<file path="src/rtl/uart_receiver.sv">
// UART receiver: 2-flop input synchronizer, mid-bit sampling from a per-bit
// cycle counter, optional parity, 1-2 stop bits, single holding register with read handshake.
module uart_receiver #(
  parameter int CLOCK_FREQ = 50000000,
  parameter int BAUD_RATE  = 9600,
  parameter int DATA_BITS  = 8,
  parameter int STOP_BITS  = 1
) (
  input  logic                 clk,
  input  logic                 rst_n,
  input  logic                 rx,
  input  logic                 enable_parity,
  input  logic                 parity_type,
  input  logic                 read,
  output logic [DATA_BITS-1:0] rx_data,
  output logic                 data_valid,
  output logic                 done,
  output logic                 busy,
  output logic                 parity_error,
  output logic                 frame_error,
  output logic                 overrun
);
  localparam int CLKS_PER_BIT = CLOCK_FREQ / BAUD_RATE;
  localparam int HALF         = CLKS_PER_BIT / 2;
  localparam int CW           = $clog2(CLKS_PER_BIT);
  localparam int IW           = $clog2(DATA_BITS + 1);

  typedef enum logic [2:0] {IDLE, START, DATA, PARITY, STOP} state_t;

  state_t               state, state_n;
  logic                 sync1, rx_s;
  logic [CW-1:0]        cnt, cnt_n;
  logic [IW-1:0]        bit_idx, bit_idx_n;
  logic [DATA_BITS-1:0] shift, shift_n;
  logic                 par_en, par_en_n, par_odd, par_odd_n;
  logic                 perr, perr_n, ferr, ferr_n;
  logic                 commit;
  logic                 bit_end, half_end;

  always_ff @(posedge clk or negedge rst_n) begin
    if (!rst_n) begin
      sync1 <= 1'b1;
      rx_s  <= 1'b1;
    end else begin
      sync1 <= rx;
      rx_s  <= sync1;
    end
  end

  assign bit_end  = (cnt == CW'(CLKS_PER_BIT - 1));
  assign half_end = (cnt == CW'(HALF - 1));
  assign busy     = (state != IDLE);

  always_ff @(posedge clk or negedge rst_n) begin
    if (!rst_n) begin
      state   <= IDLE;
      cnt     <= '0;
      bit_idx <= '0;
      shift   <= '0;
      par_en  <= 1'b0;
      par_odd <= 1'b0;
      perr    <= 1'b0;
      ferr    <= 1'b0;
    end else begin
      state   <= state_n;
      cnt     <= cnt_n;
      bit_idx <= bit_idx_n;
      shift   <= shift_n;
      par_en  <= par_en_n;
      par_odd <= par_odd_n;
      perr    <= perr_n;
      ferr    <= ferr_n;
    end
  end

  always_comb begin
    state_n   = state;
    cnt_n     = cnt + CW'(1);
    bit_idx_n = bit_idx;
    shift_n   = shift;
    par_en_n  = par_en;
    par_odd_n = par_odd;
    perr_n    = perr;
    ferr_n    = ferr;
    commit    = 1'b0;
    case (state)
      IDLE: begin
        cnt_n = '0;
        if (!rx_s) begin
          state_n   = START;
          par_en_n  = enable_parity;
          par_odd_n = parity_type;
          perr_n    = 1'b0;
          ferr_n    = 1'b0;
        end
      end
      START: begin
        if (half_end) begin
          cnt_n     = '0;
          bit_idx_n = '0;
          state_n   = rx_s ? IDLE : DATA;
        end
      end
      DATA: begin
        if (bit_end) begin
          cnt_n   = '0;
          shift_n = {rx_s, shift[DATA_BITS-1:1]};
          if (bit_idx == IW'(DATA_BITS - 1)) begin
            bit_idx_n = '0;
            state_n   = par_en ? PARITY : STOP;
          end else begin
            bit_idx_n = bit_idx + IW'(1);
          end
        end
      end
      PARITY: begin
        if (bit_end) begin
          cnt_n   = '0;
          perr_n  = rx_s ^ (^shift) ^ par_odd;
          state_n = STOP;
        end
      end
      STOP: begin
        if (bit_end) begin
          cnt_n = '0;
          if (!rx_s) ferr_n = 1'b1;
          // Commit on the last stop sample itself so a following start edge is not missed.
          if (bit_idx == IW'(STOP_BITS - 1)) begin
            commit    = 1'b1;
            bit_idx_n = '0;
            state_n   = IDLE;
          end else begin
            bit_idx_n = bit_idx + IW'(1);
          end
        end
      end
      default: state_n = IDLE;
    endcase
  end

  always_ff @(posedge clk or negedge rst_n) begin
    if (!rst_n) begin
      rx_data      <= '0;
      data_valid   <= 1'b0;
      done         <= 1'b0;
      parity_error <= 1'b0;
      frame_error  <= 1'b0;
      overrun      <= 1'b0;
    end else begin
      done <= commit;
      if (commit && (!data_valid || read)) begin
        rx_data      <= shift;
        parity_error <= perr;
        frame_error  <= ferr_n;
        data_valid   <= 1'b1;
      end else if (read && data_valid) begin
        data_valid <= 1'b0;
      end
      // A read landing on the commit edge frees the register, so no overrun there.
      if (read && data_valid)
        overrun <= 1'b0;
      else if (commit && data_valid)
        overrun <= 1'b1;
    end
  end
endmodule

</file>
<file path="config.mk">
export PLATFORM = asap7
export DESIGN_NAME = uart_receiver
export DESIGN_NICKNAME = d
export VERILOG_FILES = /design/src/rtl/uart_receiver.sv
export SDC_FILE = /design/constraint.sdc
export NUM_CORES = 1
export LEC_CHECK = 0
export BUFFER_PORTS_ARGS = -buffer_cell BUFx4_ASAP7_75t_R
export CAP_MARGIN = 30
export CORE_UTILIZATION = 55
export CORNER = WC
export CTS_CLUSTER_SIZE = 40
export DETAILED_ROUTE_END_ITERATION = 7
export PLACE_DENSITY = 0.75
export REMOVE_ABC_BUFFERS = 1
export SETUP_SLACK_MARGIN = 40.0
export SYNTH_ARGS = -nofsm -noshare
export SYNTH_HDL_FRONTEND = slang
export SYNTH_SLANG_ARGS = --single-unit
</file>
<file path="constraint.sdc">
# times in ps, capacitances in fF
create_clock -name clk -period 1140 [get_ports clk]
set_input_delay 171 -clock clk [delete_from_list [all_inputs] [get_ports clk]]
set_output_delay 171 -clock clk [all_outputs]
set_load 0.5 [all_outputs]
</file>
; Yosys cells after proc, flatten, opt, wreduce, memory -nomap -nowiden
; Index checks and enable logic that the tools add are counted.
[word_totals]
ff_bits = 47
input_bits = 6
elab_cells = 87
[op_classes]
addsub = 2
eq_ne = 14
n_mux = 33
bitwise_logic = 3
n_reduce_logical = 19
[op_table]
columns = op, count
row1 = $pmux 13 s3, 1
row2 = $mux 13, 2
row3 = $mux 3, 8
row4 = $mux 4, 5
row5 = $pmux 3 s5, 1
row6 = $ne 2x2->1 const B, 7
row7 = $add 13x1->13 const B, 1
row8 = $eq 13x12->1 const B, 1
row9 = $eq 13x13->1 const B, 1
row10 = $mux 1, 12
row11 = $pmux 4 s3, 1
row12 = $reduce_xor 8->1, 1
row13 = $reduce_and 7->1, 1
row14 = $eq 3x2->1 const B, 2
row15 = $reduce_bool 2->1, 3
row16 = $reduce_bool 3->1, 2
row17 = $add 4x1->4 const B, 1
row18 = $eq 4x3->1 const B, 1
row19 = $logic_not 4->1, 1
row20 = $pmux 1 s2, 2
row21 = $reduce_and 2->1, 2
row22 = $reduce_and 4->1, 1
row23 = $eq 3x1->1 const B, 1
row24 = $eq 3x3->1 const B, 1
row25 = 9 further kinds, 12

; Longest topological paths before layout
; Gate-level depths: netlist (run 1).
[logic_depth]
depth_word = 7
ltp_mapped = 8
depth_no_buf = 5

; Worst setup path before layout (run 1)
; Ideal clock, no wire load.
[synth_timing]
kind = flip-flop to flip-flop
startpoint = reg cnt[3]
endpoint = reg cnt[12]
arrival_ps = 453.6
t_required_ps = 1105.9
setup_slack_ps = 652.3
path_stages_with_launch = 6
path_buffers = 0
synth_period_minus_slack_ps = 487.7
path_cell_list = DFFASRHQNx1 > OR5x2 > OR4x2 > OR5x1 > XNOR2x2 > OA21x2
[synth_via]
elab_chain_cells = 3
[synth_lines]
columns = element, line_no
row1 = start: declaration, 32  ; logic [CW-1:0] cnt, cnt_n;
row2 = start signal: assignment, 66  ; cnt <= cnt_n;
row3 = "$add 13x1->13, or another cell as far along", 78  ; cnt_n = cnt + CW'(1);
row4 = "$mux 13, on equally long branches", n/a
row5 = $pmux 13 s3 (*), 86  ; case (state)
row6 = named net cnt_n[12], 32
; The timed path passes the listed nets; every way through them passes the cells marked *.
; A chain may end at the register's enable or synchronous reset.

; Worst setup path after layout (run 1)
[layout_timing]
startpoint = reg state[2]
endpoint = reg frame_error
[layout_via]
elab_chain_cells = 3
[layout_lines]
columns = element, line_no
row1 = start: declaration, 30  ; state_t state, state_n;
row2 = start signal: assignment, 65  ; state <= state_n;
row3 = $eq 3x3->1, 86
row4 = $mux 1, 86
row5 = $logic_and 1x1->1, 151  ; if (commit && (!data_valid || read)) begin
row6 = end signal: assignment, 154  ; frame_error <= ferr_n;
row7 = end: declaration, 20  ; output logic frame_error,
; Parallel ways exist; a longest one is shown, timed or not.

==> reports/results.ini, run 1 <==
[status]
outcome=completed

[finish]
antennaDiodeCount=0
area_growth_pct=12.7
nets=318
seq_area_um2=17.8
multi_input_area_um2=17.7
nFillCells=365
drive_gt1_share_pct=31.0
instances_no_fill=373
design_area_um2=43.2

[sta]
setup_viol=0
finalSetupTns_ps=0
slew_violations=0
fin_worst_skew_ps=10.5
layout_min_cycle_time_ps=591
hold_violations=0
fmax_ghz=1.69
fin_crit_sh_pct=51.8
worst_pin_slew_ps=242
rsz0062_at_grt=false
maxSlewHeadroom_pct=24.4
hold_ws_ps=66.5
setup_slack_ps=549

[setup_path]
worstSetupPathType=flip-flop to flip-flop
worstPathRequired_ps=1201
endpoint_kind=flip-flop
arrival_ps=651
crit_fanout=19
start_kind=flip-flop

[global_route]
grt_pass1_vias=2187
grt_max_degree=48
grt_pass1_wl_um=1020
grt_overflow=0
grtUsageTotal_pct=7.06

[route]
m2Wirelength_um=245
top_layer_used=M5
avgViaCountPerCell=6.62
avgRoutedWirePerCell_um=1.58
m3WireLength_um=281
detail-route-antenna-nets=0
num_vias=2470
drt_first_iter_violations=61
dr.pass1.iters=3
wl_um=589
route.m4.wl_um=50
drc_errors=0

[pwr]
p_leak_nw=504
p_per_area_mw_per_mm2=988
irDropWorstVdd_mv=0.421

[die]
core-area_um2=67.4
dieWidth_um=10.3
start_util_pct=56.9
pin_count=20
design.die.area_um2=107
placementRows=30
dieHeight_um=10.3

[cts]
clk_pin_slew_ps=65
cts_tree=built
clock_sinks=47
clock_tree.root_cell=BUFx2
ctsHtreeMaxLevel=2
ctsHoldBuffers=0
numCtsBuffers=5
clockBufferDepth=2
insertion_delay_ps=85
cts_resized=0
cts_setup_buffers=0

[place]
place_ws_ps=557
dpl_cell_area_um2=42.6
io_buffers=19
gp_congestion=0.545
dp_cells=365
hpwl_um=433

[synth]
yosysSeqAreaShare_pct=46.5
synthCells=258
synth.avg_cell_area_um2=0.149
ys_top_cells_by_area=DFFASRHQNx1, OA21x2, NAND2x1
yosys.area.top_type_share_pct=46.5
ys_top_cells_by_count=DFFASRHQNx1, INVx1, NAND2x1
netlist_area_um2=38.3
yosys_register_bits=47
synth_cell_type_count=34
ys_async_sr_fraction_pct=100
yosys.cell_count.top_type=DFFASRHQNx1
synth_ff_type=DFFASRHQNx1
synth.largest_area_cell=DFFASRHQNx1
yosys_warnings=1

[hold_path]
hold_class=flip-flop to flip-flop

[job]
cap_viol_max_count=0

-- logic make-up after synthesis --
logic type	count (synthesis)	share of synthesized area [%]
buf+inv	48	7.08
xor+xnor	15	6.28
other cells	1	0.114
compound gates	65	19.0
simple gates	82	21.0
flops	47	46.5
-- routing by layer --
layer	up-vias	GRT usage (%)
M4	12	1.93
M1	933	-
M3	136	13.6
M5	0	1.93
M2	1389	17.2
M6	0	0
M7	-	0
-- metrics by stage --
stage                     util (%)  total power [W]
final                         64.1        0.0000427
after global placement        63.3        0.0000266
after global routing          64.1        0.0000440
after CTS                     64.1        0.0000430
after floorplan                  -        0.0000254
after detailed placement      63.3        0.0000266
-- flip-flops by register name, indices dropped and copies added (netlist names) --
| name | count |
|---|---|
| rx_data | 8 |
| bit_idx | 4 |
| par_odd | 1 |
| par_en | 1 |
| data_valid | 1 |
| overrun | 1 |
| done | 1 |
| shift | 8 |
| sync1 | 1 |
| state | 3 |
| frame_error | 1 |
| cnt | 13 |
| perr | 1 |
| parity_error | 1 |
| rx_s | 1 |
| ferr | 1 |
-- power breakdown --
| part | switching (W) | total [W] | internal (W) |
|---|---|---|---|
| sequential | 0.000000166 | 0.0000227 | 0.0000224 |
| combinational | 0.00000192 | 0.00000319 | 0.000000868 |
| clock | 0.0000120 | 0.0000168 | 0.00000483 |
| total | 0.0000141 | 0.0000427 | 0.0000281 |
-- cell usage in the layout (no fill, tap or decap), types with 7 or more instances in the layout --
| cell | Yosys | routed |
|---|---|---|
| DFFASRHQNx1 | 47 | 47 |
| TIEHIx1 | 1 | 47 |
| INVx1 | 30 | 30 |
| NAND2x1 | 22 | 22 |
| OA21x2 | 21 | 21 |
| BUFx4 | 0 | 19 |
| AND2x2 | 13 | 13 |
| AOI21x1 | 13 | 13 |
| XNOR2x2 | 11 | 11 |
| OA211x2 | 10 | 10 |
| AND3x1 | 9 | 9 |
| AO21x1 | 8 | 8 |
| OR3x1 | 7 | 7 |
-- worst paths after layout --
| kind | slack [ps] | from | cells after the start | to |
|---|---|---|---|---|
| setup / recovery | 549 | state[2] | 5 | frame_error |
| hold / removal | 67 | sync1 | 1 | rx_s |
| setup reg to reg | 549 | state[2] | 5 | frame_error |
| hold reg to reg | 67 | sync1 | 1 | rx_s |
| max in group asynchronous | 938 | rst_n | 1 | rx_s |
| min in group asynchronous | 107 | rst_n | 1 | perr |
-- critical path, cell delays in order, from the launching register on --
cell,delay (ps)
DFFASRHQNx1,167
INVx1,73
AND4x1,75
AND4x1,151
OR2x2,70
OA21x2,32
-- final cells by class --
type | instances | area share, %
Inverter | 30 | 3.04
Tap cell | 60 | 4.05
Tie cell | 47 | 4.76
Sequential cell | 47 | 41.2
Multi-Input combinational cell | 162 | 41.1
Clock buffer | 6 | 1.01
Timing Repair Buffer | 19 | 4.49
Clock inverter | 2 | 0.337
Power figures use the tool's default switching activity.
==> inputs of run 2 (changes only) <==
Settings changed: CORE_UTILIZATION 55 to 54, PLACE_DENSITY 0.75 to 0.77.
Clock period 1140 ps to 480 ps, I/O delays scaled along.
==> reports/results.ini, run 2 (synthesis results as in run 1) <==
[status]
outcome=completed

[cts]
insertion_delay_ps=86
clock_sinks=47
ctsHtreeMaxLevel=2
clockBufferDepth=2
clk_pin_slew_ps=63
numCtsBuffers=5
cts_tree=built
clock_tree.root_cell=BUFx2

[route]
drc_errors=0
detail-route-antenna-nets=0
avgRoutedWirePerCell_um=1.62
drt_first_iter_violations=52
avgViaCountPerCell=6.43
num_vias=2591
dr.pass1.iters=3
wl_um=652

[pwr]
p_total_w=0.000106
p_per_area_mw_per_mm2=2310
irDropWorstVdd_mv=1.06
p_leak_nw=580

[finish]
drive_gt1_share_pct=37.9
reg_top3=cnt (13), rx_data (8), shift (8)
layout_common_cells=DFFASRHQNx1, TIEHIx1, INVx1
design_area_um2=46.0
area_growth_pct=20.2
antennaDiodeCount=0
top_register=cnt
nets=349
instances_no_fill=403
largest_reg_flops=13

[die]
pin_count=20
dieHeight_um=10.4
start_util_pct=56.5
placementRows=30
design.die.area_um2=109
core-area_um2=67.8
dieWidth_um=10.4

[setup_path]
start_kind=flip-flop
worstSetupPathType=flip-flop to flip-flop
r2r_end=cnt[12]
arrival_ps=515
worstPathRequired_ps=546
reg2reg_depth=5
endpoint_kind=flip-flop
r2r_start=cnt[3]
r2r_slack_ps=31
crit_fanout=3

[sta]
rsz0062_at_grt=true
fin_worst_skew_ps=10.4
setup_viol=0
slew_violations=0
hold_ws_ps=8.93
maxSlewHeadroom_pct=48.0
fmax_ghz=2.23
hold_violations=0
worst_pin_slew_ps=166
fin_crit_sh_pct=93.5
layout_min_cycle_time_ps=449

[global_route]
grt_max_degree=48
grt_pass1_vias=2373
grt_overflow=0
grtUsageTotal_pct=7.54
grt_pass1_wl_um=1070

[place]
dp_cells=383
gp_congestion=0.525
hpwl_um=460
dpl_cell_area_um2=43.9
io_buffers=19

[job]
cap_viol_max_count=0

[hold_path]
hold_class=input port to asynchronous set/reset pin

[run 2: changes by cell type in the layout (fill, tap and decap cells not counted), moves of 2 or more]
cell	before	now
BUFx2	6	25
BUFx3	0	7
BUFx4f	0	2
INVx3	2	0
[run 2: layer usage]
layer  vias to the layer above  share of wire, %  global-route usage (%)  wire [um]
M5                           0               2.1                    2.15         14
M4                          16               7.8                    2.00         51
M1                         996                 -                       -          -
M6                           0                 0                       0          0
M2                        1459                40                    17.7        259
M7                           -                 0                       0          0
M3                         120                50                    15.1        327
[run 2: through the flow]
step | util, % | setup TNS [ps] | worst slack [ps]
5_1_grt | 67.9 | 0 | 23.7
6_report | 67.9 | 0 | 31.1
3_5_place_dp | 64.8 | 0 | 19.2
2_1_floorplan | - | -355 | -60.9
3_3_place_gp | 64.8 | 0 | 24.2
4_1_cts | 67.4 | 0 | 26.5
[run 2: how the worst max path moves through the flow]
| stage | startpoint | cells after the start | slack (ps) | to |
|---|---|---|---|---|
| after CTS | cnt[1] | 5 | 27 | cnt[12] |
| final | cnt[3] | 5 | 31 | cnt[12] |
| after detailed placement | cnt[0] | 6 | 19 | rx_data[5] |
| after global placement | cnt[0] | 6 | 24 | rx_data[5] |
| after floorplan | state[2] | 5 | -61 | frame_error |
| after global routing | cnt[1] | 5 | 24 | cnt[12] |
[run 2: cell type report]
class | instances | area (um^2)
clock buffers | 6 | 0.569
clock inverters | 1 | 0.102
fillers | 359 | 21.8
inverters | 30 | 1.31
multi-input cells | 163 | 18.1
flip-flops and latches | 47 | 17.8
well taps | 60 | 1.75
tie cells | 47 | 2.06
repair buffers | 49 | 4.39
[run 2: power breakdown]
group,total [W],switching (W),internal (W)
clock network,0.0000454,0.0000290,0.0000165
logic,0.00000730,0.00000460,0.00000223
registers,0.0000537,0.000000432,0.0000532
[run 2: critical path, cell delays in order (launching register included)]
cell and delay (ps):
DFFASRHQNx1 108, OR5x2 92, OR4x2 71, OR5x1 81, XNOR2x2 48, OA21x2 31
[run 2: repair_timing]
action                     4_1_cts  5_1_grt
setup endpoints to repair       24       26
hold endpoints to repair         2        0
hold buffers                     2        0
gates resized for setup          6        5
pin swaps                        7        8
cloned                           0        1
setup buffers                    9        1
==> inputs of run 3 (changes only) <==
==> constraint.sdc (replaced) <==
# times in ps, capacitances in fF
create_clock -name clk -period 480 [get_ports clk]
set_input_delay 24 -clock clk [delete_from_list [all_inputs] [get_ports clk]]
set_output_delay 24 -clock clk [all_outputs]
set_load 0.5 [all_outputs]
==> reports/results.ini, run 3 (synthesis results as in run 1) <==
[setup_path]
crit_fanout=3
max_stage_delay_ps=106
arrival_ps=513
worstSetupPathType=flip-flop to flip-flop
endpoint_kind=flip-flop
cp_slowest_cell=DFFASRHQNx1
worstPathRequired_ps=545
start_kind=flip-flop
crit_path_cell_trace=OR5x2 > OR4x2 > OR5x1 > XNOR2x2 > OA21x2

[cts]
ctsHtreeMaxLevel=2
clock_sinks=47
insertion_delay_ps=86
clock_tree.root_cell=BUFx2
clockBufferDepth=2
numCtsBuffers=5
cts_tree=built
clk_pin_slew_ps=66

[finish]
instances_no_fill=416
drive_gt1_share_pct=41.0
area_growth_pct=24.0
layout_common_cells=DFFASRHQNx1, TIEHIx1, BUFx2
nFillCells=355
multi_input_area_um2=18.4
largest_reg_flops=13
top_register=cnt
design_area_um2=47.5
reg_top3=cnt (13), rx_data (8), shift (8)
seq_area_um2=17.8
antennaDiodeCount=0
nets=362
utilization_pct=70.1

[pwr]
irDropWorstVdd_mv=1.06
p_leak_nw=604
p_per_area_mw_per_mm2=2260

[place]
dpl_cell_area_um2=43.9
gp_congestion=0.525
hpwl_um=460
dp_cells=383
io_buffers=19

[die]
dieHeight_um=10.4
design.die.area_um2=109
pin_count=20
core-area_um2=67.8
placementRows=30
start_util_pct=56.5
dieWidth_um=10.4

[route]
detail-route-antenna-nets=0
drt_first_iter_violations=46
dr.pass1.iters=4
num_vias=2654
avgViaCountPerCell=6.38
wl_um=669
drc_errors=0
avgRoutedWirePerCell_um=1.61

[sta]
fin_worst_skew_ps=9.96
hold_violations=0
rsz0062_at_grt=true
setup_viol=0
fin_crit_sh_pct=93.3
worst_pin_slew_ps=137
slew_violations=0
layout_min_cycle_time_ps=448
fmax_ghz=2.23
maxSlewHeadroom_pct=57.1

[global_route]
grt_overflow=0
grt_pass1_wl_um=1100
grtUsageTotal_pct=7.72
grt_pass1_vias=2399
grt_max_degree=46

[hold_path]
hold_class=input port to asynchronous set/reset pin

[status]
outcome=completed

[job]
cap_viol_max_count=0

==> run 3: changes by cell type in the layout (fill, tap and decap cells not counted) <==
| cell | delta |
|---|---|
| AO22x1 | -1 |
| NAND3x1 | -1 |
| BUFx3 | -2 |
| BUFx2 | +12 |
| AND5x2 | +1 |
| NAND3x2 | +1 |
| AND5x1 | -1 |
| BUFx6f | +3 |
| AO22x2 | +1 |
==> run 3: final cells by class <==
class | count | share of cell area (%)
multi-input combinational | 163 | 38.7
sequential | 47 | 37.5
timing repair buffer | 62 | 11.6
tie | 47 | 4.33
tap | 60 | 3.68
inverter | 30 | 2.76
clock buffer | 6 | 1.20
clock inverter | 1 | 0.215
==> run 3: per-layer routing <==
metal | GRT usage [%] | wire, um
M2 | 18.3 | 268
M3 | 15.3 | 335
M4 | 2.07 | 52
M5 | 2.15 | 13
M6 | 0 | 0
M7 | 0 | 0
==> run 3: worst paths after layout <==
kind	start	to	slack (ps)	cells after the start
worst max-delay path	cnt[2]	cnt[12]	32	5
worst min-delay path	rst_n	sync1	14	5
worst max register to register	cnt[2]	cnt[12]	32	5
worst min register to register	sync1	rx_s	69	1
max in group asynchronous	rst_n	state[2]	397	5
min in group clk	rx	sync1	17	4
==> run 3: repair_timing <==
item,4_1_cts,5_1_grt
setup endpoints to repair,23,26
hold buffers,14,0
hold endpoints to repair,52,0
gates cloned,0,1
setup buffers,5,6
pin swaps,8,11
==> run 3: worst max-delay path, delay by kind of cell, from the launching register on <==
kind / cells / cell delay (ps)
simple gates: 3 / 244
flops: 1 / 106
xor+xnor: 1 / 48
compound gates: 1 / 31
==> run 3: stage by stage <==
step                total power (W)  setup TNS, ps  setup slack, ps  hold WS (ps)
floorplan                 0.0000596           -355            -60.9         -18.8
global placement          0.0000625              0             24.2          42.6
CTS                        0.000108              0             30.3          13.5
detailed placement        0.0000626              0             19.2          42.9
global route               0.000111              0             23.0          10.6
finish                     0.000108              0             32.2          13.9
==> run 3: power breakdown <==
part / leakage (nW) / switching, W / total [W] / internal [W]
sequential: 92.4 / 0.000000437 / 0.0000537 / 0.0000532
combinational: 501 / 0.00000498 / 0.00000874 / 0.00000326
clock: 10.7 / 0.0000286 / 0.0000450 / 0.0000165
total: 604 / 0.0000340 / 0.000108 / 0.0000729
